This run uses the IHP SG13G2 PDK with a modified .lib file. The gates' delay, capacitance and power values were changed, so the results differ from those of the original IHP SG13G2. The other PDK files (.lef, .gds, wire RC) are unchanged.

**src/rtl/fetch_pkg.sv**
```systemverilog
// Shared types and defaults for the instruction fetch sequencer.
//   state_e  : sequencer FSM states
//   cause_e  : encoding of the fault_cause output
//   DEFAULT_RESET_VECTOR / DEFAULT_TIMEOUT : parameter defaults
package fetch_pkg;

   localparam logic [31:0] DEFAULT_RESET_VECTOR = 32'h0000_0000;
   localparam int          DEFAULT_TIMEOUT      = 16;

   typedef enum logic [2:0] {
      ST_REQ,
      ST_WAIT,
      ST_HOLD,
      ST_HALTED,
      ST_FAULT
   } state_e;

   typedef enum logic [1:0] {
      CAUSE_NONE     = 2'b00,
      CAUSE_MISALIGN = 2'b01,
      CAUSE_TIMEOUT  = 2'b10
   } cause_e;

   function automatic logic misaligned(input logic [31:0] addr);
      return addr[1:0] != 2'b00;
   endfunction

endpackage

```
**src/rtl/fetch_sequencer_if.sv**
```systemverilog
// Instruction memory request/response bus.
//   imem_req_valid / imem_req_ready : request handshake
//   imem_addr                       : fetch address
//   imem_rsp_valid / imem_rsp_data  : returned instruction word (no backpressure)
// master = fetch sequencer side, slave = memory side.
interface fetch_sequencer_if;

   logic        imem_req_valid;
   logic        imem_req_ready;
   logic [31:0] imem_addr;
   logic        imem_rsp_valid;
   logic [31:0] imem_rsp_data;

   modport master (
      output imem_req_valid,
      output imem_addr,
      input  imem_req_ready,
      input  imem_rsp_valid,
      input  imem_rsp_data
   );

   modport slave (
      input  imem_req_valid,
      input  imem_addr,
      output imem_req_ready,
      output imem_rsp_valid,
      output imem_rsp_data
   );

endinterface

```
**src/rtl/fetch_watchdog.sv**
```systemverilog
// Response watchdog for the fetch sequencer.
//   clk, rst : clock, synchronous active-high reset
//   clear    : force the count back to zero
//   enable   : count this cycle
//   expired  : this is the TIMEOUT-th enabled cycle since the last clear
module fetch_watchdog #(
   parameter int TIMEOUT = 16
) (
   input  logic clk,
   input  logic rst,
   input  logic clear,
   input  logic enable,
   output logic expired
);

   localparam int W = $clog2(TIMEOUT + 1);

   logic [W-1:0] count;

   // count holds (cycles already spent) so the TIMEOUT-th cycle sees TIMEOUT-1
   assign expired = enable && (count == W'(TIMEOUT - 1));

   always_ff @(posedge clk) begin
      if (rst || clear) begin
         count <= '0;
      end else if (enable && !expired) begin
         count <= count + 1'b1;
      end
   end

endmodule

```
**src/rtl/fetch_sequencer.sv**
```systemverilog
// Instruction fetch sequencer: requests one word at pc, waits for the
// response under a watchdog, presents it to the datapath and advances to
// the externally computed pc_next on retirement.
//   clk, rst       : clock, synchronous active-high reset
//   imem           : instruction memory bus (master side)
//   pc, instr      : current instruction and its address
//   instr_valid    : instr/pc presented to the datapath
//   instr_ready    : datapath retires the presented instruction
//   pc_next        : next pc from the pc selection logic
//   halt           : stop after the current retirement
//   fault          : sticky fetch fault, fault_cause gives the reason
//   retired_count  : free-running count of retired instructions
//
// state     | meaning
// ----------+--------------------------------------------------------
// ST_REQ    | request at pc outstanding, waiting for imem_req_ready
// ST_WAIT   | request accepted, waiting for response, watchdog running
// ST_HOLD   | instr/pc presented, waiting for instr_ready
// ST_HALTED | stopped on halt, resumes at pc once halt drops
// ST_FAULT  | terminal until reset
module fetch_sequencer
   import fetch_pkg::*;
#(
   parameter logic [31:0] RESET_VECTOR = DEFAULT_RESET_VECTOR,
   parameter int          TIMEOUT      = DEFAULT_TIMEOUT
) (
   input  logic                clk,
   input  logic                rst,
   fetch_sequencer_if.master   imem,
   output logic [31:0]         pc,
   output logic [31:0]         instr,
   output logic                instr_valid,
   input  logic                instr_ready,
   input  logic [31:0]         pc_next,
   input  logic                halt,
   output logic                fault,
   output logic [1:0]          fault_cause,
   output logic [31:0]         retired_count
);

   state_e state_q, state_d;
   cause_e cause_q, cause_d;

   logic req_valid;
   logic load_instr;
   logic retire;
   logic set_fault;
   logic wd_clear;
   logic wd_enable;
   logic wd_expired;

   fetch_watchdog #(.TIMEOUT(TIMEOUT)) u_watchdog (
      .clk     (clk),
      .rst     (rst),
      .clear   (wd_clear),
      .enable  (wd_enable),
      .expired (wd_expired)
   );

   always_ff @(posedge clk) begin
      if (rst) begin
         state_q <= ST_REQ;
      end else begin
         state_q <= state_d;
      end
   end

   always_comb begin
      state_d     = state_q;
      req_valid   = 1'b0;
      instr_valid = 1'b0;
      load_instr  = 1'b0;
      retire      = 1'b0;
      set_fault   = 1'b0;
      cause_d     = CAUSE_NONE;
      wd_clear    = 1'b1;
      wd_enable   = 1'b0;

      case (state_q)
         ST_REQ: begin
            req_valid = 1'b1;
            if (imem.imem_req_ready) begin
               state_d = ST_WAIT;
            end
         end
         ST_WAIT: begin
            wd_clear  = 1'b0;
            wd_enable = 1'b1;
            // a response in the expiry cycle still wins
            if (imem.imem_rsp_valid) begin
               load_instr = 1'b1;
               state_d    = ST_HOLD;
            end else if (wd_expired) begin
               set_fault = 1'b1;
               cause_d   = CAUSE_TIMEOUT;
               state_d   = ST_FAULT;
            end
         end
         ST_HOLD: begin
            instr_valid = 1'b1;
            if (instr_ready) begin
               retire = 1'b1;
               if (misaligned(pc_next)) begin
                  set_fault = 1'b1;
                  cause_d   = CAUSE_MISALIGN;
                  state_d   = ST_FAULT;
               end else if (halt) begin
                  state_d = ST_HALTED;
               end else begin
                  state_d = ST_REQ;
               end
            end
         end
         ST_HALTED: begin
            if (!halt) begin
               state_d = ST_REQ;
            end
         end
         ST_FAULT: begin
            state_d = ST_FAULT;
         end
         default: begin
            state_d = ST_REQ;
         end
      endcase
   end

   always_ff @(posedge clk) begin
      if (rst) begin
         pc            <= RESET_VECTOR;
         instr         <= '0;
         fault         <= 1'b0;
         cause_q       <= CAUSE_NONE;
         retired_count <= '0;
      end else begin
         if (load_instr) begin
            instr <= imem.imem_rsp_data;
         end
         // the faulting target is still committed so software can inspect it
         if (retire) begin
            pc            <= pc_next;
            retired_count <= retired_count + 32'd1;
         end
         if (set_fault) begin
            fault   <= 1'b1;
            cause_q <= cause_d;
         end
      end
   end

   assign imem.imem_req_valid = req_valid;
   assign imem.imem_addr      = pc;
   assign fault_cause         = cause_q;

endmodule

```
**src/flat_wrapper.sv**
```systemverilog
// flat-port wrapper written by rule: the top's interface ports become plain ports
module fetch_sequencer_flat import fetch_pkg::*;
#(
   parameter logic [31:0] RESET_VECTOR = DEFAULT_RESET_VECTOR,
   parameter int          TIMEOUT      = DEFAULT_TIMEOUT
)
  (clk, rst, pc, instr, instr_valid, instr_ready, pc_next, halt, fault, fault_cause, retired_count, imem_imem_req_valid, imem_imem_addr, imem_imem_req_ready, imem_imem_rsp_valid, imem_imem_rsp_data);
  fetch_sequencer_if imem_i ();
  input  logic clk;
  input  logic rst;
  output logic [31:0] pc;
  output logic [31:0] instr;
  output logic instr_valid;
  input  logic instr_ready;
  input  logic [31:0] pc_next;
  input  logic halt;
  output logic fault;
  output logic [1:0] fault_cause;
  output logic [31:0] retired_count;
  output wire logic [$bits(imem_i.imem_req_valid)-1:0] imem_imem_req_valid;
  output wire logic [$bits(imem_i.imem_addr)-1:0] imem_imem_addr;
  input wire logic [$bits(imem_i.imem_req_ready)-1:0] imem_imem_req_ready;
  input wire logic [$bits(imem_i.imem_rsp_valid)-1:0] imem_imem_rsp_valid;
  input wire logic [$bits(imem_i.imem_rsp_data)-1:0] imem_imem_rsp_data;
  assign imem_imem_req_valid = imem_i.imem_req_valid;
  assign imem_imem_addr = imem_i.imem_addr;
  assign imem_i.imem_req_ready = imem_imem_req_ready;
  assign imem_i.imem_rsp_valid = imem_imem_rsp_valid;
  assign imem_i.imem_rsp_data = imem_imem_rsp_data;
  fetch_sequencer #(.RESET_VECTOR(RESET_VECTOR), .TIMEOUT(TIMEOUT)) u_core (.clk(clk), .rst(rst), .imem(imem_i), .pc(pc), .instr(instr), .instr_valid(instr_valid), .instr_ready(instr_ready), .pc_next(pc_next), .halt(halt), .fault(fault), .fault_cause(fault_cause), .retired_count(retired_count));
endmodule
```
**config.mk**
```make
export PLATFORM = ihp-sg13g2
export DESIGN_NAME = fetch_sequencer_flat
export DESIGN_NICKNAME = d
export VERILOG_FILES = /design/src/rtl/fetch_pkg.sv /design/src/rtl/fetch_sequencer_if.sv /design/src/rtl/fetch_watchdog.sv /design/src/rtl/fetch_sequencer.sv /design/src/flat_wrapper.sv
export SDC_FILE = /design/constraint.sdc
export NUM_CORES = 1
export LEC_CHECK = 0
export BUFFER_PORTS_ARGS = -buffer_cell sg13g2_buf_4
export CORE_MARGIN = 30
export CORE_UTILIZATION = 40
export CTS_BUF_LIST = sg13g2_buf_4 sg13g2_buf_8
export DETAILED_ROUTE_END_ITERATION = 7
export GPL_ROUTABILITY_DRIVEN = 1
export LIB_FILES = /design/modified/sg13g2_stdcell_typ_1p20V_25C.lib
export PLACE_DENSITY = 0.67
export SETUP_SLACK_MARGIN = 0.5
export SYNTH_ARGS = -nofsm -noshare
export SYNTH_HDL_FRONTEND = slang
export SYNTH_SLANG_ARGS = --single-unit
```
**constraint.sdc**
```tcl
create_clock -name clk -period 2.7 [get_ports clk]
set_clock_uncertainty 0.1 [all_clocks]
set_input_delay 0.27 -clock clk [delete_from_list [all_inputs] [get_ports clk]]
set_output_delay 0.27 -clock clk [all_outputs]
set_load 0.02 [all_outputs]
```
**ihp-sg13g2_excerpts/config.mk**
```make
# From ihp-sg13g2/config.mk (excerpt)
# A value set with ?= is a default, which the design's own settings replace.
export DONT_USE_CELLS += \
sg13g2_lgcp_1 \
sg13g2_sighold \
sg13g2_slgcp_1 \
sg13g2_dfrbp_2
export CORE_MARGIN ?= 17.5
export PLACE_DENSITY ?= 0.65
export MIN_ROUTING_LAYER    ?= Metal2
export MAX_ROUTING_LAYER    ?= Metal5
```
**ihp-sg13g2_excerpts/tech.lef**
```lef
# From ihp-sg13g2/lef/sg13g2_tech.lef (excerpt)
LAYER Metal2
  TYPE ROUTING ;
  DIRECTION VERTICAL ;
  PITCH 0.48 ;
  WIDTH 0.20 ;
END Metal2
LAYER Metal3
  TYPE ROUTING ;
  DIRECTION HORIZONTAL ;
  PITCH 0.42 ;
  WIDTH 0.20 ;
END Metal3
LAYER Metal4
  TYPE ROUTING ;
  DIRECTION VERTICAL ;
  PITCH 0.48 ;
  WIDTH 0.20 ;
END Metal4
LAYER Metal5
  TYPE ROUTING ;
  DIRECTION HORIZONTAL ;
  PITCH 0.42 ;
  WIDTH 0.20 ;
END Metal5
# From ihp-sg13g2/lef/sg13g2_stdcell.lef (excerpt)
SITE CoreSite
  CLASS CORE ;
  SIZE 0.48 BY 3.78 ;
END CoreSite
```
**ihp-sg13g2_excerpts/setRC.tcl**
```tcl
# From ihp-sg13g2/setRC.tcl (excerpt)
# Resistance in kohm and capacitance in pF, per um of wire. Final timing uses extracted values instead.
set_layer_rc -layer Metal2 -resistance 2.53519E-03 -capacitance 1.69121E-04
set_layer_rc -layer Metal3 -resistance 1.54329E-03 -capacitance 1.82832E-04
set_layer_rc -layer Metal4 -resistance 6.31424E-04 -capacitance 1.66454E-04
set_layer_rc -layer Metal5 -resistance 6.84051E-04 -capacitance 8.57431E-05
set_wire_rc -signal -resistance 2.07259E-03 -capacitance 1.73072E-04
set_wire_rc -clock -resistance 2.48603E-03 -capacitance 1.44812E-04
```
**ihp-sg13g2_excerpts/modified/cells.lib**
```liberty
/* Modified .lib (not the original IHP SG13G2 values) */
/* Excerpt of the modified library that the flow read. It holds, for a selection of cell families,
   the type with the most total area after synthesis of run 1. Some cells of the worst setup path
   after layout of run 1 are included. Delay tables are given for some arcs of that path, cut to the
   rows and columns near its slews and loads. Further tables are examples, with their first few
   index points only. Everything else is left out. */
/* /design/modified/sg13g2_stdcell_typ_1p20V_25C.lib (modified) */
library (sg13g2_stdcell_typ_1p20V_25C) {
  delay_model : table_lookup;
  capacitive_load_unit (1,pf);
  leakage_power_unit : "1pW";
  time_unit : "1ns";
  voltage_unit : "1V";
  nom_voltage : 1.2;
  power_lut_template (POWER_7x7ds1) {
    variable_1 : input_transition_time;
    variable_2 : total_output_net_capacitance;
  }
  lu_table_template (TIMING_DELAY_7x7ds1) {
    variable_1 : input_net_transition;
    variable_2 : total_output_net_capacitance;
  }
  power_lut_template (passive_POWER_7x1ds1) {
    variable_1 : input_transition_time;
  }
  cell (sg13g2_a21oi_1) {
    area : 9.072;
    cell_leakage_power : 261.008;
    pin (Y) {
      direction : "output";
      function : "!((A1*A2)+B1)";
      timing () {
        related_pin : "A2";
        timing_sense : negative_unate;
        timing_type : combinational;
        cell_rise (TIMING_DELAY_7x7ds1) {
          index_1 ("0.0186, 0.0966, 0.174");
          index_2 ("0.001, 0.0234");
          values ( \
            "0.0406597, 0.137974", \
            "0.0615121, 0.162531", \
            "0.0741006, 0.183132" \
          );
        }
      }
      internal_power () {
        related_pin : "B1";
        rise_power (POWER_7x7ds1) {
          index_1 ("0.0186, 0.0966, 0.174");
          index_2 ("0.001, 0.0234, 0.039");
          values ( \
            "0.00227092, 0.00272402, 0.00268222", \
            "0.00221073, 0.00247201, 0.00252065", \
            "0.00236667, 0.00239449, 0.00245475" \
          );
        }
      }
    }
    pin (A1) {
      direction : "input";
      capacitance : 0.00256183;
    }
    pin (A2) {
      direction : "input";
      capacitance : 0.00259207;
    }
    pin (B1) {
      direction : "input";
      capacitance : 0.00244655;
    }
  }
  cell (sg13g2_and2_1) {
    area : 9.072;
    cell_leakage_power : 177.517;
    pin (X) {
      direction : "output";
      function : "(A*B)";
      timing () {
        related_pin : "A";
        timing_sense : positive_unate;
        timing_type : combinational;
        cell_rise (TIMING_DELAY_7x7ds1) {
          index_1 ("0.0186, 0.0966, 0.174");
          index_2 ("0.001, 0.0234, 0.039");
          values ( \
            "0.0669605, 0.136433, 0.180573", \
            "0.0994721, 0.169927, 0.213991", \
            "0.120807, 0.192097, 0.236388" \
          );
        }
      }
    }
    pin (A) {
      direction : "input";
      capacitance : 0.00254256;
    }
    pin (B) {
      direction : "input";
      capacitance : 0.00253612;
    }
  }
  cell (sg13g2_buf_1) {
    area : 7.2576;
    cell_leakage_power : 212.912;
    pin (X) {
      direction : "output";
      function : "A";
      timing () {
        related_pin : "A";
        timing_sense : positive_unate;
        timing_type : combinational;
        cell_rise (TIMING_DELAY_7x7ds1) {
          index_1 ("0.0186, 0.0966, 0.174");
          index_2 ("0.001, 0.0234");
          values ( \
            "0.0352876, 0.0818736", \
            "0.0589118, 0.105952", \
            "0.0736895, 0.121253" \
          );
        }
      }
    }
    pin (A) {
      direction : "input";
      capacitance : 0.00205968;
    }
  }
  cell (sg13g2_dfrbpq_1) {
    area : 48.9888;
    cell_leakage_power : 811.72;
    pin (Q) {
      direction : "output";
      function : "IQ";
      timing () {
        related_pin : "CLK";
        timing_sense : non_unate;
        timing_type : rising_edge;
        cell_fall (TIMING_DELAY_7x7ds1) {
          index_1 ("0.0186, 0.0966");
          index_2 ("0.001, 0.0234, 0.039, 0.0648");
          values ( \
            "0.178971, 0.242577, 0.282728, 0.348996", \
            "0.222597, 0.286349, 0.326659, 0.392893" \
          );
        }
      }
    }
    pin (CLK) {
      direction : "input";
      capacitance : 0.00293586;
      internal_power () {
        rise_power (passive_POWER_7x1ds1) {
          index_1 ("0.0186, 0.0966, 0.174");
          values ( \
            "0.0122619, 0.0118332, 0.0118625" \
          );
        }
      }
    }
    pin (D) {
      direction : "input";
      capacitance : 0.0015048;
    }
    pin (RESET_B) {
      direction : "input";
      capacitance : 0.00539186;
    }
    ff (IQ,IQN) {
      clear : "RESET_B'";
      clocked_on : "CLK";
      next_state : "D";
    }
  }
  cell (sg13g2_inv_1) {
    area : 5.4432;
    cell_leakage_power : 141.127;
    pin (Y) {
      direction : "output";
      function : "!(A)";
      timing () {
        related_pin : "A";
        timing_sense : negative_unate;
        timing_type : combinational;
        cell_rise (TIMING_DELAY_7x7ds1) {
          index_1 ("0.0186, 0.0966");
          index_2 ("0.001, 0.0234, 0.039");
          values ( \
            "0.0135727, 0.056032, 0.0845704", \
            "0.02629, 0.0840701, 0.113746" \
          );
        }
      }
    }
    pin (A) {
      direction : "input";
      capacitance : 0.00301082;
    }
  }
  cell (sg13g2_nand2_1) {
    area : 7.2576;
    cell_leakage_power : 202.302;
    pin (Y) {
      direction : "output";
      function : "!(A*B)";
      internal_power () {
        related_pin : "B";
        rise_power (POWER_7x7ds1) {
          index_1 ("0.0186, 0.0966, 0.174");
          index_2 ("0.001, 0.0234");
          values ( \
            "0.00281968, 0.00303295", \
            "0.00259917, 0.00283617", \
            "0.00276733, 0.00274703" \
          );
        }
      }
    }
    pin (A) {
      direction : "input";
      capacitance : 0.00274163;
    }
    pin (B) {
      direction : "input";
      capacitance : 0.00282921;
    }
  }
  cell (sg13g2_nand4_1) {
    area : 10.8864;
    pin (Y) {
      direction : "output";
      function : "!(A*B*C*D)";
      timing () {
        related_pin : "D";
        timing_sense : negative_unate;
        timing_type : combinational;
        cell_fall (TIMING_DELAY_7x7ds1) {
          index_1 ("0.174, 0.3294");
          index_2 ("0.0234, 0.039");
          values ( \
            "0.206868, 0.288343", \
            "0.23365, 0.317174" \
          );
        }
      }
    }
    pin (A) {
      direction : "input";
      capacitance : 0.00272748;
    }
    pin (B) {
      direction : "input";
      capacitance : 0.00285982;
    }
    pin (C) {
      direction : "input";
      capacitance : 0.00287762;
    }
    pin (D) {
      direction : "input";
      capacitance : 0.00284937;
    }
  }
  cell (sg13g2_nor2_1) {
    area : 7.2576;
    cell_leakage_power : 168.335;
    pin (Y) {
      direction : "output";
      function : "!(A+B)";
    }
    pin (A) {
      direction : "input";
      capacitance : 0.00264539;
    }
    pin (B) {
      direction : "input";
      capacitance : 0.00253958;
    }
  }
  cell (sg13g2_nor4_2) {
    area : 21.7728;
    pin (Y) {
      direction : "output";
      function : "!(A+B+C+D)";
      timing () {
        related_pin : "A";
        timing_sense : negative_unate;
        timing_type : combinational;
        cell_rise (TIMING_DELAY_7x7ds1) {
          index_1 ("0.0966, 0.174");
          index_2 ("0.001, 0.0468");
          values ( \
            "0.0970286, 0.292605", \
            "0.108853, 0.306474" \
          );
        }
      }
    }
    pin (A) {
      direction : "input";
      capacitance : 0.00501023;
    }
    pin (B) {
      direction : "input";
      capacitance : 0.00497393;
    }
    pin (C) {
      direction : "input";
      capacitance : 0.00493469;
    }
    pin (D) {
      direction : "input";
      capacitance : 0.00481455;
    }
  }
  cell (sg13g2_o21ai_1) {
    area : 9.072;
    cell_leakage_power : 167.165;
    pin (Y) {
      direction : "output";
      function : "!((A1+A2)*B1)";
      timing () {
        related_pin : "A1";
        timing_sense : negative_unate;
        timing_type : combinational;
        cell_rise (TIMING_DELAY_7x7ds1) {
          index_1 ("0.0186, 0.0966, 0.174");
          index_2 ("0.001, 0.0234");
          values ( \
            "0.0782046, 0.261644", \
            "0.111558, 0.299557", \
            "0.133244, 0.332005" \
          );
        }
      }
    }
    pin (A1) {
      direction : "input";
      capacitance : 0.0023938;
    }
    pin (A2) {
      direction : "input";
      capacitance : 0.00237183;
    }
    pin (B1) {
      direction : "input";
      capacitance : 0.00227884;
    }
  }
  cell (sg13g2_or3_1) {
    area : 12.7008;
    cell_leakage_power : 227.996;
    pin (X) {
      direction : "output";
      function : "(A+B+C)";
      timing () {
        related_pin : "C";
        timing_sense : positive_unate;
        timing_type : combinational;
        cell_fall (TIMING_DELAY_7x7ds1) {
          index_1 ("0.0966, 0.174, 0.3294");
          index_2 ("0.001, 0.0234");
          values ( \
            "0.173805, 0.266511", \
            "0.202169, 0.296483", \
            "0.245245, 0.342259" \
          );
        }
      }
    }
    pin (A) {
      direction : "input";
      capacitance : 0.00282771;
    }
    pin (B) {
      direction : "input";
      capacitance : 0.00275512;
    }
    pin (C) {
      direction : "input";
      capacitance : 0.00261936;
    }
  }
  cell (sg13g2_tiehi) {
    area : 7.2576;
    cell_leakage_power : 71.4213;
    pin (L_HI) {
      direction : "output";
      function : "1";
    }
  }
  cell (sg13g2_xor2_1) {
    area : 14.5152;
    cell_leakage_power : 288.315;
    pin (X) {
      direction : "output";
      function : "(A^B)";
      timing () {
        related_pin : "A";
        timing_sense : non_unate;
        timing_type : combinational;
        cell_rise (TIMING_DELAY_7x7ds1) {
          index_1 ("0.0186, 0.0966, 0.174");
          index_2 ("0.001, 0.0234, 0.039");
          values ( \
            "0.0710587, 0.230707, 0.34005", \
            "0.105681, 0.270758, 0.380457", \
            "0.126868, 0.304472, 0.415089" \
          );
        }
      }
    }
    pin (A) {
      direction : "input";
      capacitance : 0.0053431;
    }
    pin (B) {
      direction : "input";
      capacitance : 0.00477612;
    }
  }
}
```
Results with the modified .lib:
==> Use of the excerpt's cells after synthesis of run 1 <==
{ "synth_cell_usage": {"columns": ["lib_cell", "count", "area_um2"], "rows": [
  ["dfrbpq_1", 107, 5241.8],
  ["nand2_1", 142, 1030.6],
  ["a21oi_1", 80, 725.8],
  ["buf_1", 61, 442.7],
  ["nor2_1", 38, 275.8],
  ["xor2_1", 18, 261.3],
  ["nand4_1", 16, 174.2],
  ["o21ai_1", 12, 108.9],
  ["or3_1", 8, 101.6],
  ["and2_1", 8, 72.6],
  ["inv_1", 9, 49.0],
  ["nor4_2", 1, 21.8],
  ["tiehi", 1, 7.3],
  ["types not in the excerpt (15)", 47, 531.6],
  ["total", 548, 9044.8]
]} }

==> Worst setup path after layout of run 1, arc by arc <==
Loads are pin plus wire capacitance. Wire resistance can move a delay away from a plain table lookup.
{ "layout_launch": {"path_type": "flip-flop to flip-flop", "launch_clk_at_ns": 0.1488} }
{ "layout_arcs": {"columns": ["lib_cell", "pins", "edge_in_out", "input_wire_delay_ns", "in_slew_ns", "output_load_pF", "cell_delay_ns", "t_out_ns"], "rows": [
  ["dfrbpq_1", "CLK to Q", "rise to fall", 0.0000, 0.0224, 0.0238, 0.2454, 0.3943],
  ["or2_1", "A to X", "fall to fall", 0.0002, 0.0913, 0.0374, 0.2676, 0.6620],
  ["nor4_2", "A to Y", "fall to rise", 0.0006, 0.1554, 0.0396, 0.2716, 0.9342],
  ["nand4_1", "D to Y", "rise to fall", 0.0011, 0.2697, 0.0279, 0.2471, 1.1824],
  ["or3_1", "C to X", "fall to fall", 0.0003, 0.2212, 0.0037, 0.2266, 1.4093],
  ["a21oi_1", "A2 to Y", "fall to rise", 0.0000, 0.0491, 0.0020, 0.0531, 1.4624]
]} }
{ "layout_capture": {"arrival_time_ns": 1.4624, "required_time_ns": 2.6108, "path_slack_ns": 1.1484} }

Results with the modified .lib:
==> impl_metrics.env, run 1 <==
export IMPL_grt_max_degree=17
export IMPL_cts_buffer_depth=2
export IMPL_boundaryPins=203
export IMPL_synth_comb_area_leader="simple AND/OR/NAND/NOR gates"
export IMPL_synth_top_cell_by_area="dfrbpq_1"
export IMPL_cts_max_level=4
export IMPL_initial_core_util=0.4097
export IMPL_finalNetCount=916
export IMPL_ys_seq_elements=107
export IMPL_gr_total_overflow=0
export IMPL_crit_family="simple AND/OR/NAND/NOR gates"
export IMPL_antenna_found_initial=0
export IMPL_relSlewSlack=0.8924
export IMPL_power_mw=4.124
export IMPL_period_minus_slack_ps=1552
export IMPL_endpoint_kind="register"
export IMPL_die_width_um=210.4
export IMPL_mostFrequentLayoutCell="buf_4"
export IMPL_totalNegativeSetupSlack_ps=0
export IMPL_startpoint_type="register"
export IMPL_syn_cell_area_mm2=0.009045
export IMPL_ant_nets=0
export IMPL_cpMaxStageDelayCell="or2_1"
export IMPL_power_density_mw_per_mm2=319.0
export IMPL_rsz0062_at_grt="false"
export IMPL_crit_type="reg -> reg"
export IMPL_clk_pin_slew_ps=20
export IMPL_maxCapViolCount=0
export IMPL_place_hpwl_um=19360
export IMPL_post_cts_resized=0
export IMPL_vias=4433
export IMPL_place_congestion=0.5972
export IMPL_cp_startpoint="u_core.state_q[2]"
export IMPL_layout_common_cells="buf_4 (202), nand2_1 (142), dfrbpq_1 (107), tiehi (107), a21oi_1 (80)"
export IMPL_yosysSeqAreaShare=0.5795
export IMPL_dr_wl_metal3_um=10080
export IMPL_worst_hold_startpoint="imem_imem_rsp_data[31]"
export IMPL_synth_xor_area_frac=0.03852
export IMPL_avgRoutedWirePerCell_um=26.63
export IMPL_hold_path_class="in -> reg"
export IMPL_cts_sinks=107
export IMPL_violations="max-fanout violations"
export IMPL_path_max_fanout=8
export IMPL_synthCells=548
export IMPL_synth_compound_area_share=0.09529
export IMPL_clk_latency_ps=150
export IMPL_track_usage=0.06834
export IMPL_ir_drop_v=0.009187
export IMPL_drt_iter0_drc=227
export IMPL_status="finished, violations left"
export IMPL_drc=0
export IMPL_tap_cells=0
export IMPL_num_rows=39
export IMPL_dieArea_mm2=0.04426
export IMPL_wl_metal4_um=147
export IMPL_leakage_nw=922.0
export IMPL_yosysTopAreaCellShare=0.5795
export IMPL_numCtsBuffers=17
export IMPL_synthToLayoutAreaGrowth_pct=42.91
export IMPL_wl_metal2_um=12370
export IMPL_slowest_delay_ps=270
export IMPL_setup_viol=0
export IMPL_yosysWarnings=1
export IMPL_drv_fanout=1
export IMPL_yosys_area_share_simple=0.2241
export IMPL_crit_buf_inv=0
export IMPL_syn_area_per_cell_um2=16.51
export IMPL_max_slew_worst_pin_slew_ps=269.7
export IMPL_fill_cells=1167
export IMPL_die_h_um=210.4
export IMPL_grt_pass1_wl_um=34010
export IMPL_muxShareOfSynthArea=0
export IMPL_synth_top_cells_by_area="dfrbpq_1 (58%), nand2_1 (11%), a21oi_1 (8.0%), buf_1 (4.9%), nor2_1 (3.0%)"
export IMPL_cts_setup_buffers=0
export IMPL_first_global_vias=4600
export IMPL_vias_per_cell=5.221
export IMPL_tritoncts="built"
export IMPL_first_pass_iters=4
export IMPL_max_freq_ghz=0.6445
export IMPL_cp_cell_sequence="or2_1 -> nor4_2 -> nand4_1 -> or3_1 -> a21oi_1"
export IMPL_core_area_mm2=0.02208
export IMPL_rr_startpoint="u_core.state_q[2]"
export IMPL_cp_required_ps=2610
export IMPL_wirelength_um=22610
export IMPL_finalMaxSlewViolations=0
export IMPL_ctsHoldBuffers=0
export IMPL_ys_types=28
export IMPL_clockRootBuffer="buf_8"
export IMPL_final_hold_viol_count=0
export IMPL_drive_above_1_share=0.2615
export IMPL_finalCritPeriodShare=0.5747
export IMPL_antennaDiodeCount=0
export IMPL_crit_arrival_ps=1460
export IMPL_port_buffers=202
[layer usage]
| layer | vias to the layer above | share of wire | GRT usage |
|---|---|---|---|
| Metal4 | 4 | 0.0065 | 0 |
| Metal1 | 2352 | - | - |
| Metal3 | 50 | 0.45 | 0.1099 |
| Metal5 | - | 0.00053 | 0 |
| Metal2 | 2027 | 0.55 | 0.1697 |
[cells by family after synthesis]
kind of cell / after synthesis
compound gates: 94
xor+xnor: 24
buf+inv: 74
flops: 107
other cells: 1
simple gates: 248
[power by group]
part / switching, mW / internal (mW) / total (mW)
Combinational: 0.227 / 0.281 / 0.508
Sequential: 0.0341 / 2.50 / 2.54
Clock: 0.379 / 0.700 / 1.08
[registers in the layout, indices dropped and copies added (netlist names)]
signal / count
u_core.instr: 32
u_core.fault: 1
u_core.retired_count: 32
u_core.u_watchdog.count: 5
u_core.fault_cause: 2
u_core.imem.imem_addr: 32
u_core.state_q: 3
[layout make-up]
type | count | area [um2] | share of cell area
sequential | 107 | 5242 | 0.4055
multi-input combinational | 366 | 3237 | 0.2504
timing repair buffer | 238 | 3193 | 0.2471
tie | 107 | 776.6 | 0.06008
clock buffer | 17 | 401.0 | 0.03102
inverter | 9 | 48.99 | 0.003790
clock inverter | 5 | 27.22 | 0.002106
[metrics by stage]
step,utilization,setup WS (ps),hold slack (ps),std cells,cell area [um2]
6_report,0.5855,1148,146.5,849,12930
5_1_grt,0.5855,1021,127.5,849,12930
4_1_cts,0.5855,1170,133.6,849,12930
3_5_place_dp,0.5661,1182,190.1,827,12500
3_3_place_gp,0.5661,1227,186.9,827,12500
2_1_floorplan,-,1484,174.4,654,9814
[synthesized netlist by cell type, drive strengths merged]
| cell type | instances |
|---|---|
| nand2 | 142 |
| dfrbpq | 107 |
| a21oi | 80 |
| buf | 65 |
| nor2 | 39 |
| xor2 | 18 |
| nand4 | 16 |
| nand3 | 13 |
| o21ai | 12 |
| inv | 9 |
| and2 | 8 |
| or3 | 8 |
| nor3 | 6 |
| xnor2 | 6 |
| nand2b | 4 |
| nor4 | 4 |
| nand3b | 3 |
| and3 | 2 |
| nor2b | 2 |
| a21o | 1 |
| a221oi | 1 |
| or2 | 1 |
| tiehi | 1 |
[tightest hold or removal path, delay by kind of cell]
family                 cells  cell delay, ps
buffers and inverters      1              40
AND/OR/NAND/NOR            1              20
AO/OA/AOI/OAI              1              30
[worst paths after layout]
| check | to | slack (ps) | depth (start not counted) |
|---|---|---|---|
| worst max register to register | u_core.retired_count[25] | 1150 | 5 |
| worst min register to register | u_core.instr[26] | 190 | 2 |
| worst min-delay path | u_core.instr[31] | 150 | 3 |
| worst max-delay path | u_core.retired_count[25] | 1150 | 5 |
Note: power is estimated with default switching activity, not from simulation.
==> inputs of run 2 (changes only) <==
--- a/config.mk
+++ b/config.mk
@@ -5,6 +5,7 @@
 export SDC_FILE = /design/constraint.sdc
 export NUM_CORES = 1
 export LEC_CHECK = 0
+export ABC_AREA = 1
 export BUFFER_PORTS_ARGS = -buffer_cell sg13g2_buf_4
 export CORE_MARGIN = 30
 export CORE_UTILIZATION = 40
==> constraint.sdc (replaced) <==
create_clock -name clk -period 1.5 [get_ports clk]
set_clock_uncertainty 0.1 [all_clocks]
set_input_delay 0.15 -clock clk [delete_from_list [all_inputs] [get_ports clk]]
set_output_delay 0.15 -clock clk [all_outputs]
set_load 0.02 [all_outputs]
Results with the modified .lib:
==> impl_metrics.env, run 2 <==
export IMPL_status="finished, violations left"
export IMPL_violations="max-fanout violations"
export IMPL_layout_common_cells="buf_4 (200), tiehi (107), inv_1 (105)"
export IMPL_slowest_delay_ps=220
export IMPL_dp_slack_ps=175.6
export IMPL_core_area_mm2=0.02179
export IMPL_drive_above_1_share=0.3776
export IMPL_ys_seq_elements=107
export IMPL_place_inst=844
export IMPL_die_h_um=208.5
export IMPL_holdPathStages=3
export IMPL_crit_arrival_ps=1270
export IMPL_initial_core_util=0.4048
export IMPL_avgRoutedWirePerCell_um=25.41
export IMPL_p_sw_mw=2.038
export IMPL_cp_cell_sequence="inv_4 -> nand2_2 -> nor2_2 -> nand4_1 -> nor3_2 -> nand4_1 -> buf_1 -> nor2b_2 -> nand4_1 -> nor2b_2 -> buf_1 -> nand4_1 -> nand2_1 -> nor2b_2"
export IMPL_rsz0062_at_grt="true"
export IMPL_grt_max_degree=17
export IMPL_clk_latency_ps=150
export IMPL_hold_path_class="in -> reg"
export IMPL_final_setup_worst_slack_ps=151.6
export IMPL_vias_per_cell=4.957
export IMPL_clk_pin_slew_ps=20
export IMPL_synth_main_ff_cell="dfrbpq_1"
export IMPL_final_hold_viol_count=0
export IMPL_num_rows=39
export IMPL_period_minus_slack_ps=1348
export IMPL_antennaDiodeCount=0
export IMPL_worst_path_most_repeated_cell="nand4_1"
export IMPL_cts_buffer_depth=2
export IMPL_maxCapViolCount=0
export IMPL_crit_buf_inv=3
export IMPL_ir_drop_v=0.02565
export IMPL_holdPathEnd="u_core.instr[29]"
export IMPL_power_density_mw_per_mm2=694.1
export IMPL_syn_area_per_cell_um2=15.90
export IMPL_r2r_slack_ps=150
export IMPL_syn_cell_area_mm2=0.008823
export IMPL_finalCritPeriodShare=0.8990
export IMPL_crit_family="simple AND/OR/NAND/NOR gates"
export IMPL_totalNegativeSetupSlack_ps=0
export IMPL_rr_endpoint="u_core.retired_count[26]"
export IMPL_crit_type="reg -> reg"
export IMPL_drc=0
export IMPL_dieArea_mm2=0.04348
export IMPL_synth_comb_area_leader="compound AO/OA/AOI/OAI gates"
export IMPL_boundaryPins=203
export IMPL_finalMaxSlewViolations=0
export IMPL_tritoncts="built"
export IMPL_reg2reg_depth=14
export IMPL_pwr_share_comb=0.317
export IMPL_antenna_found_initial=0
export IMPL_clockPowerShare=0.193
export IMPL_cts_max_level=4
export IMPL_place_hpwl_um=18670
export IMPL_drt_iter0_drc=207
export IMPL_die_width_um=208.5
export IMPL_numCtsBuffers=17
export IMPL_muxShareOfSynthArea=0
export IMPL_wirelength_um=25230
export IMPL_yosysWarnings=1
export IMPL_fill_cells=1021
export IMPL_yosysTopAreaCellShare=0.5941
export IMPL_synthToLayoutAreaGrowth_pct=70.33
export IMPL_drv_fanout=1
export IMPL_gr_total_overflow=0
export IMPL_first_global_vias=4854
export IMPL_setup_viol=0
export IMPL_max_slew_worst_pin_slew_ps=242.6
export IMPL_clockRootBuffer="buf_8"
export IMPL_finalNetCount=1051
export IMPL_synth_most_common_cell="dfrbpq_1"
export IMPL_path_max_fanout=4
export IMPL_synth_compound_area_share=0.1507
export IMPL_cpMaxStageDelayCell="dfrbpq_2"
export IMPL_max_freq_ghz=0.7416
export IMPL_yosys_area_share_simple=0.1425
export IMPL_cp_required_ps=1420
export IMPL_port_buffers=202
export IMPL_first_pass_iters=4
export IMPL_startpoint_type="register"
export IMPL_synth_top_cells_by_count="dfrbpq_1 (107), inv_1 (98), a21oi_1 (75)"
export IMPL_p_int_mw=8.392
export IMPL_ys_types=26
export IMPL_worst_hold_startpoint="imem_imem_rsp_data[29]"
export IMPL_place_congestion=0.6254
export IMPL_track_usage=0.07090
export IMPL_yosysSeqAreaShare=0.5941
export IMPL_rr_startpoint="u_core.state_q[2]"
export IMPL_synthCells=555
export IMPL_tap_cells=0
export IMPL_endpoint_kind="register"
export IMPL_vias=4922
export IMPL_grt_pass1_wl_um=34080
export IMPL_p_sw_frac=0.1954
export IMPL_synth_xor_area_frac=0.001645
export IMPL_mostFrequentLayoutCell="buf_4"
export IMPL_synth_top_cell_by_area="dfrbpq_1"
export IMPL_pwr_share_seq=0.489
export IMPL_relSlewSlack=0.9033
export IMPL_synth_top_cells_by_area="dfrbpq_1 (59%), a21oi_1 (7.7%), o21ai_1 (6.8%), inv_1 (6.0%), buf_1 (4.6%)"
export IMPL_ant_nets=0
export IMPL_fin_cells=993
export IMPL_leakage_nw=834.6
export IMPL_cts_sinks=107
-- run 2: logic make-up (layout without fill, tap and decap cells) --
| kind of cell | count (synthesis) | after routing |
|---|---|---|
| buffers and inverters | 157 | 489 |
| DFF | 107 | 107 |
| xor gates and xnor gates | 1 | 1 |
| and+or+nand+nor | 144 | 144 |
| other | 1 | 107 |
| AOI/OAI and AO/OA | 145 | 145 |
-- run 2: power groups by stage --
stage	combinational (mW)	sequential (mW)	clock [mW]
4_1_cts	2.73	5.11	2.05
2_1_floorplan	0.704	5.29	0
5_1_grt	3.48	5.14	2.16
3_5_place_dp	2.11	5.15	0
6_report	3.31	5.10	2.02
3_3_place_gp	2.08	5.14	0
-- run 2: worst reg2reg max path: cells and delay by family (launching register included) --
kind | cells | stage delay, ps
simple gates | 11 | 750
flops | 1 | 220
buf+inv | 3 | 160
-- run 2: how the worst max path moves through the flow --
stage,endpoint,startpoint,depth (start not counted)
detailed placement,u_core.retired_count[26],u_core.state_q[0],12
CTS,u_core.retired_count[26],u_core.state_q[2],12
finish,u_core.retired_count[26],u_core.state_q[2],14
global placement,u_core.retired_count[26],u_core.state_q[0],12
global route,u_core.retired_count[26],u_core.state_q[2],14
floorplan,u_core.retired_count[26],u_core.retired_count[1],11
-- run 2: stage by stage --
step | instance area, um2 | hold slack, ps | power (mW) | utilization
floorplan | 9638 | 133.1 | 5.998 | -
global placement | 12450 | 178.4 | 7.217 | 0.5710
detailed placement | 12450 | 181.0 | 7.255 | 0.5710
CTS | 14050 | 8.354 | 9.886 | 0.6448
global route | 15030 | 2.782 | 10.78 | 0.6896
finish | 15030 | 23.14 | 10.43 | 0.6896
-- run 2: what timing repair did --
| item | CTS | global route |
|---|---|---|
| pin swaps | 21 | 41 |
| hold buffers | 0 | 1 |
| setup buffers | 79 | 38 |
| gates resized for setup | 63 | 112 |
| setup endpoints to repair | 74 | 104 |
| hold endpoints to repair | 0 | 1 |
-- run 2: final cells by class --
cell class | count | area (um2) | area share
Inverter | 100 | 564.3 | 0.03755
Timing Repair Buffer | 358 | 5046 | 0.3357
Clock inverter | 14 | 76.20 | 0.005071
Clock buffer | 17 | 401.0 | 0.02668
Multi-Input combinational cell | 290 | 2896 | 0.1927
Tie cell | 107 | 776.6 | 0.05167
Sequential cell | 107 | 5269 | 0.3506
-- run 2: metal layers --
| layer | GRT usage | up-vias | routed length [um] |
|---|---|---|---|
| Metal4 | 0.0003088 | 0 | 765 |
| Metal5 | 0 | - | 0 |
| Metal3 | 0.1161 | 132 | 11190 |
| Metal2 | 0.1732 | 2186 | 13280 |
| Metal1 | - | 2604 | - |
==> inputs of run 3 (changes only) <==
--- a/config.mk
+++ b/config.mk
@@ -8,12 +8,13 @@
 export ABC_AREA = 1
 export BUFFER_PORTS_ARGS = -buffer_cell sg13g2_buf_4
 export CORE_MARGIN = 30
-export CORE_UTILIZATION = 40
+export CORE_UTILIZATION = 51
 export CTS_BUF_LIST = sg13g2_buf_4 sg13g2_buf_8
 export DETAILED_ROUTE_END_ITERATION = 7
 export GPL_ROUTABILITY_DRIVEN = 1
+export HOLD_SLACK_MARGIN = 0.03
 export LIB_FILES = /design/modified/sg13g2_stdcell_typ_1p20V_25C.lib
-export PLACE_DENSITY = 0.67
+export PLACE_DENSITY = 0.83
 export SETUP_SLACK_MARGIN = 0.5
 export SYNTH_ARGS = -nofsm -noshare
 export SYNTH_HDL_FRONTEND = slang
Results with the modified .lib:
==> impl_metrics.env, run 3 (same netlist as run 2, synthesis figures left out) <==
export IMPL_status="finished, violations left"
export IMPL_violations="max-fanout violations"
export IMPL_numCtsBuffers=17
export IMPL_crit_arrival_ps=1360
export IMPL_grt_pass1_wl_um=43170
export IMPL_cp_cell_sequence="buf_1 -> nand2_2 -> nor2_2 -> nand4_1 -> nor3_2 -> nand4_1 -> nor2b_2 -> nand4_1 -> nor2b_2 -> buf_2 -> inv_2 -> nor2b_2 -> nor2_2 -> nor2_1"
export IMPL_rr_endpoint="u_core.retired_count[25]"
export IMPL_drt_iter0_drc=435
export IMPL_place_inst=844
export IMPL_port_buffers=202
export IMPL_initial_core_util=0.5239
export IMPL_crit_type="reg -> reg"
export IMPL_leakage_nw=493.6
export IMPL_slowest_delay_ps=230
export IMPL_core_area_mm2=0.01684
export IMPL_boundaryPins=203
export IMPL_first_pass_iters=5
export IMPL_relSlewSlack=0.8633
export IMPL_die_h_um=191.5
export IMPL_endpoint_kind="register"
export IMPL_power_mw=10.59
export IMPL_die_width_um=191.5
export IMPL_multi_input_area_mm2=0.002921
export IMPL_vias_per_cell=5.821
export IMPL_layout_common_cells="buf_4 (206), buf_1 (113), tiehi (107)"
export IMPL_track_usage=0.1065
export IMPL_clk_latency_ps=230
export IMPL_final_hold_viol_count=0
export IMPL_place_congestion=0.6152
export IMPL_avgRoutedWirePerCell_um=32.71
export IMPL_final_setup_worst_slack_ps=125.9
export IMPL_cp_required_ps=1490
export IMPL_clk_pin_slew_ps=30
export IMPL_crit_buf_inv=3
export IMPL_startpoint_type="register"
export IMPL_antenna_found_initial=0
export IMPL_final_area_mm2=0.01585
export IMPL_totalNegativeSetupSlack_ps=0
export IMPL_rsz0062_at_grt="true"
export IMPL_mostFrequentLayoutCell="buf_4"
export IMPL_drv_fanout=1
export IMPL_finalMaxSlewViolations=0
export IMPL_gr_total_overflow=0
export IMPL_cts_max_level=4
export IMPL_worst_hold_startpoint="pc_next[15]"
export IMPL_num_rows=34
export IMPL_fill_cells=309
export IMPL_cts_buffer_depth=2
export IMPL_placed_area_mm2=0.01243
export IMPL_first_global_vias=5504
export IMPL_postLayoutCoreUtil=0.9410
export IMPL_reg2reg_depth=14
export IMPL_finalCritPeriodShare=0.9161
export IMPL_drive_above_1_share=0.3579
export IMPL_drc=0
export IMPL_rr_startpoint="u_core.state_q[1]"
export IMPL_hold_path_class="in -> reg"
export IMPL_r2r_slack_ps=130
export IMPL_dieArea_mm2=0.03668
export IMPL_fin_cells=1070
export IMPL_synthToLayoutAreaGrowth_pct=79.60
export IMPL_vias=6229
export IMPL_cp_num_cells=14
export IMPL_power_density_mw_per_mm2=668.5
export IMPL_grt_max_degree=17
export IMPL_finalNetCount=1129
export IMPL_hold_slack_ps=58.54
export IMPL_holdPathStages=3
export IMPL_regArea_mm2=0.005273
export IMPL_cp_startpoint="u_core.state_q[1]"
export IMPL_dp_slack_ps=140.1
export IMPL_cpMaxStageDelayCell="dfrbpq_2"
export IMPL_setup_viol=0
export IMPL_place_hpwl_um=18990
export IMPL_tritoncts="built"
export IMPL_max_slew_worst_pin_slew_ps=342.7
export IMPL_clockRootBuffer="buf_4"
export IMPL_ant_nets=0
export IMPL_wirelength_um=35000
export IMPL_antennaDiodeCount=0
export IMPL_cp_endpoint="u_core.retired_count[25]"
export IMPL_path_max_fanout=5
export IMPL_tap_cells=0
export IMPL_cts_sinks=107
export IMPL_ir_drop_v=0.007102
export IMPL_crit_family="simple AND/OR/NAND/NOR gates"
export IMPL_maxCapViolCount=0
export IMPL_period_minus_slack_ps=1374
export IMPL_max_freq_ghz=0.7278
-- run 3: cell types whose count changed in the layout (fill, tap and decap cells not counted), sizes merged --
| cell | change |
|---|---|
| inv | -1 |
| dlygate4sd3 | +60 |
| buf | +18 |
-- run 3: how the worst min path moves through the flow --
stage / end / slack [ps]
floorplan: u_core.instr[27] / 130
global placement: u_core.instr[14] / 180
detailed placement: u_core.instr[13] / 180
CTS: u_core.state_q[0] / 30
global route: u_core.imem.imem_addr[15] / 40
finish: u_core.imem.imem_addr[15] / 60
-- run 3: layer usage --
layer	vias to the layer above	wire (um)	track usage
Metal5	-	60	0
Metal4	6	3262	0.006673
Metal3	432	14310	0.1560
Metal2	3033	17370	0.2776
Metal1	2758	-	-
-- run 3: power breakdown --
part | internal (mW) | switching [mW]
clock | 1.23 | 0.791
combinational | 2.10 | 1.33
sequential | 4.93 | 0.213
-- run 3: worst register-to-register path: stages, from the launching register on --
cell and delay, ps:
dfrbpq_2 230, buf_1 70, nand2_2 50, nor2_2 50, nand4_1 90, nor3_2 90, nand4_1 110, nor2b_2 70
nand4_1 110, nor2b_2 80, buf_2 70, inv_2 20, nor2b_2 50, nor2_2 20, nor2_1 30
-- run 3: repair_timing --
| action | CTS | global route |
|---|---|---|
| setup buffers | 96 | 39 |
| hold endpoints to repair | 61 | 1 |
| gates cloned | 0 | 0 |
| resized for setup | 87 | 88 |
| endpoints found under the setup margin | 73 | 106 |
| hold buffers | 60 | 1 |
| pin swaps | 29 | 47 |
-- run 3: cell type report --
class	count	area share
clock buffers	17	0.02473
clock inverters	13	0.004465
inverters	100	0.03629
multi-input cells	290	0.1843
flip-flops and latches	107	0.3327
tie cells	107	0.04900
repair buffers	436	0.3684
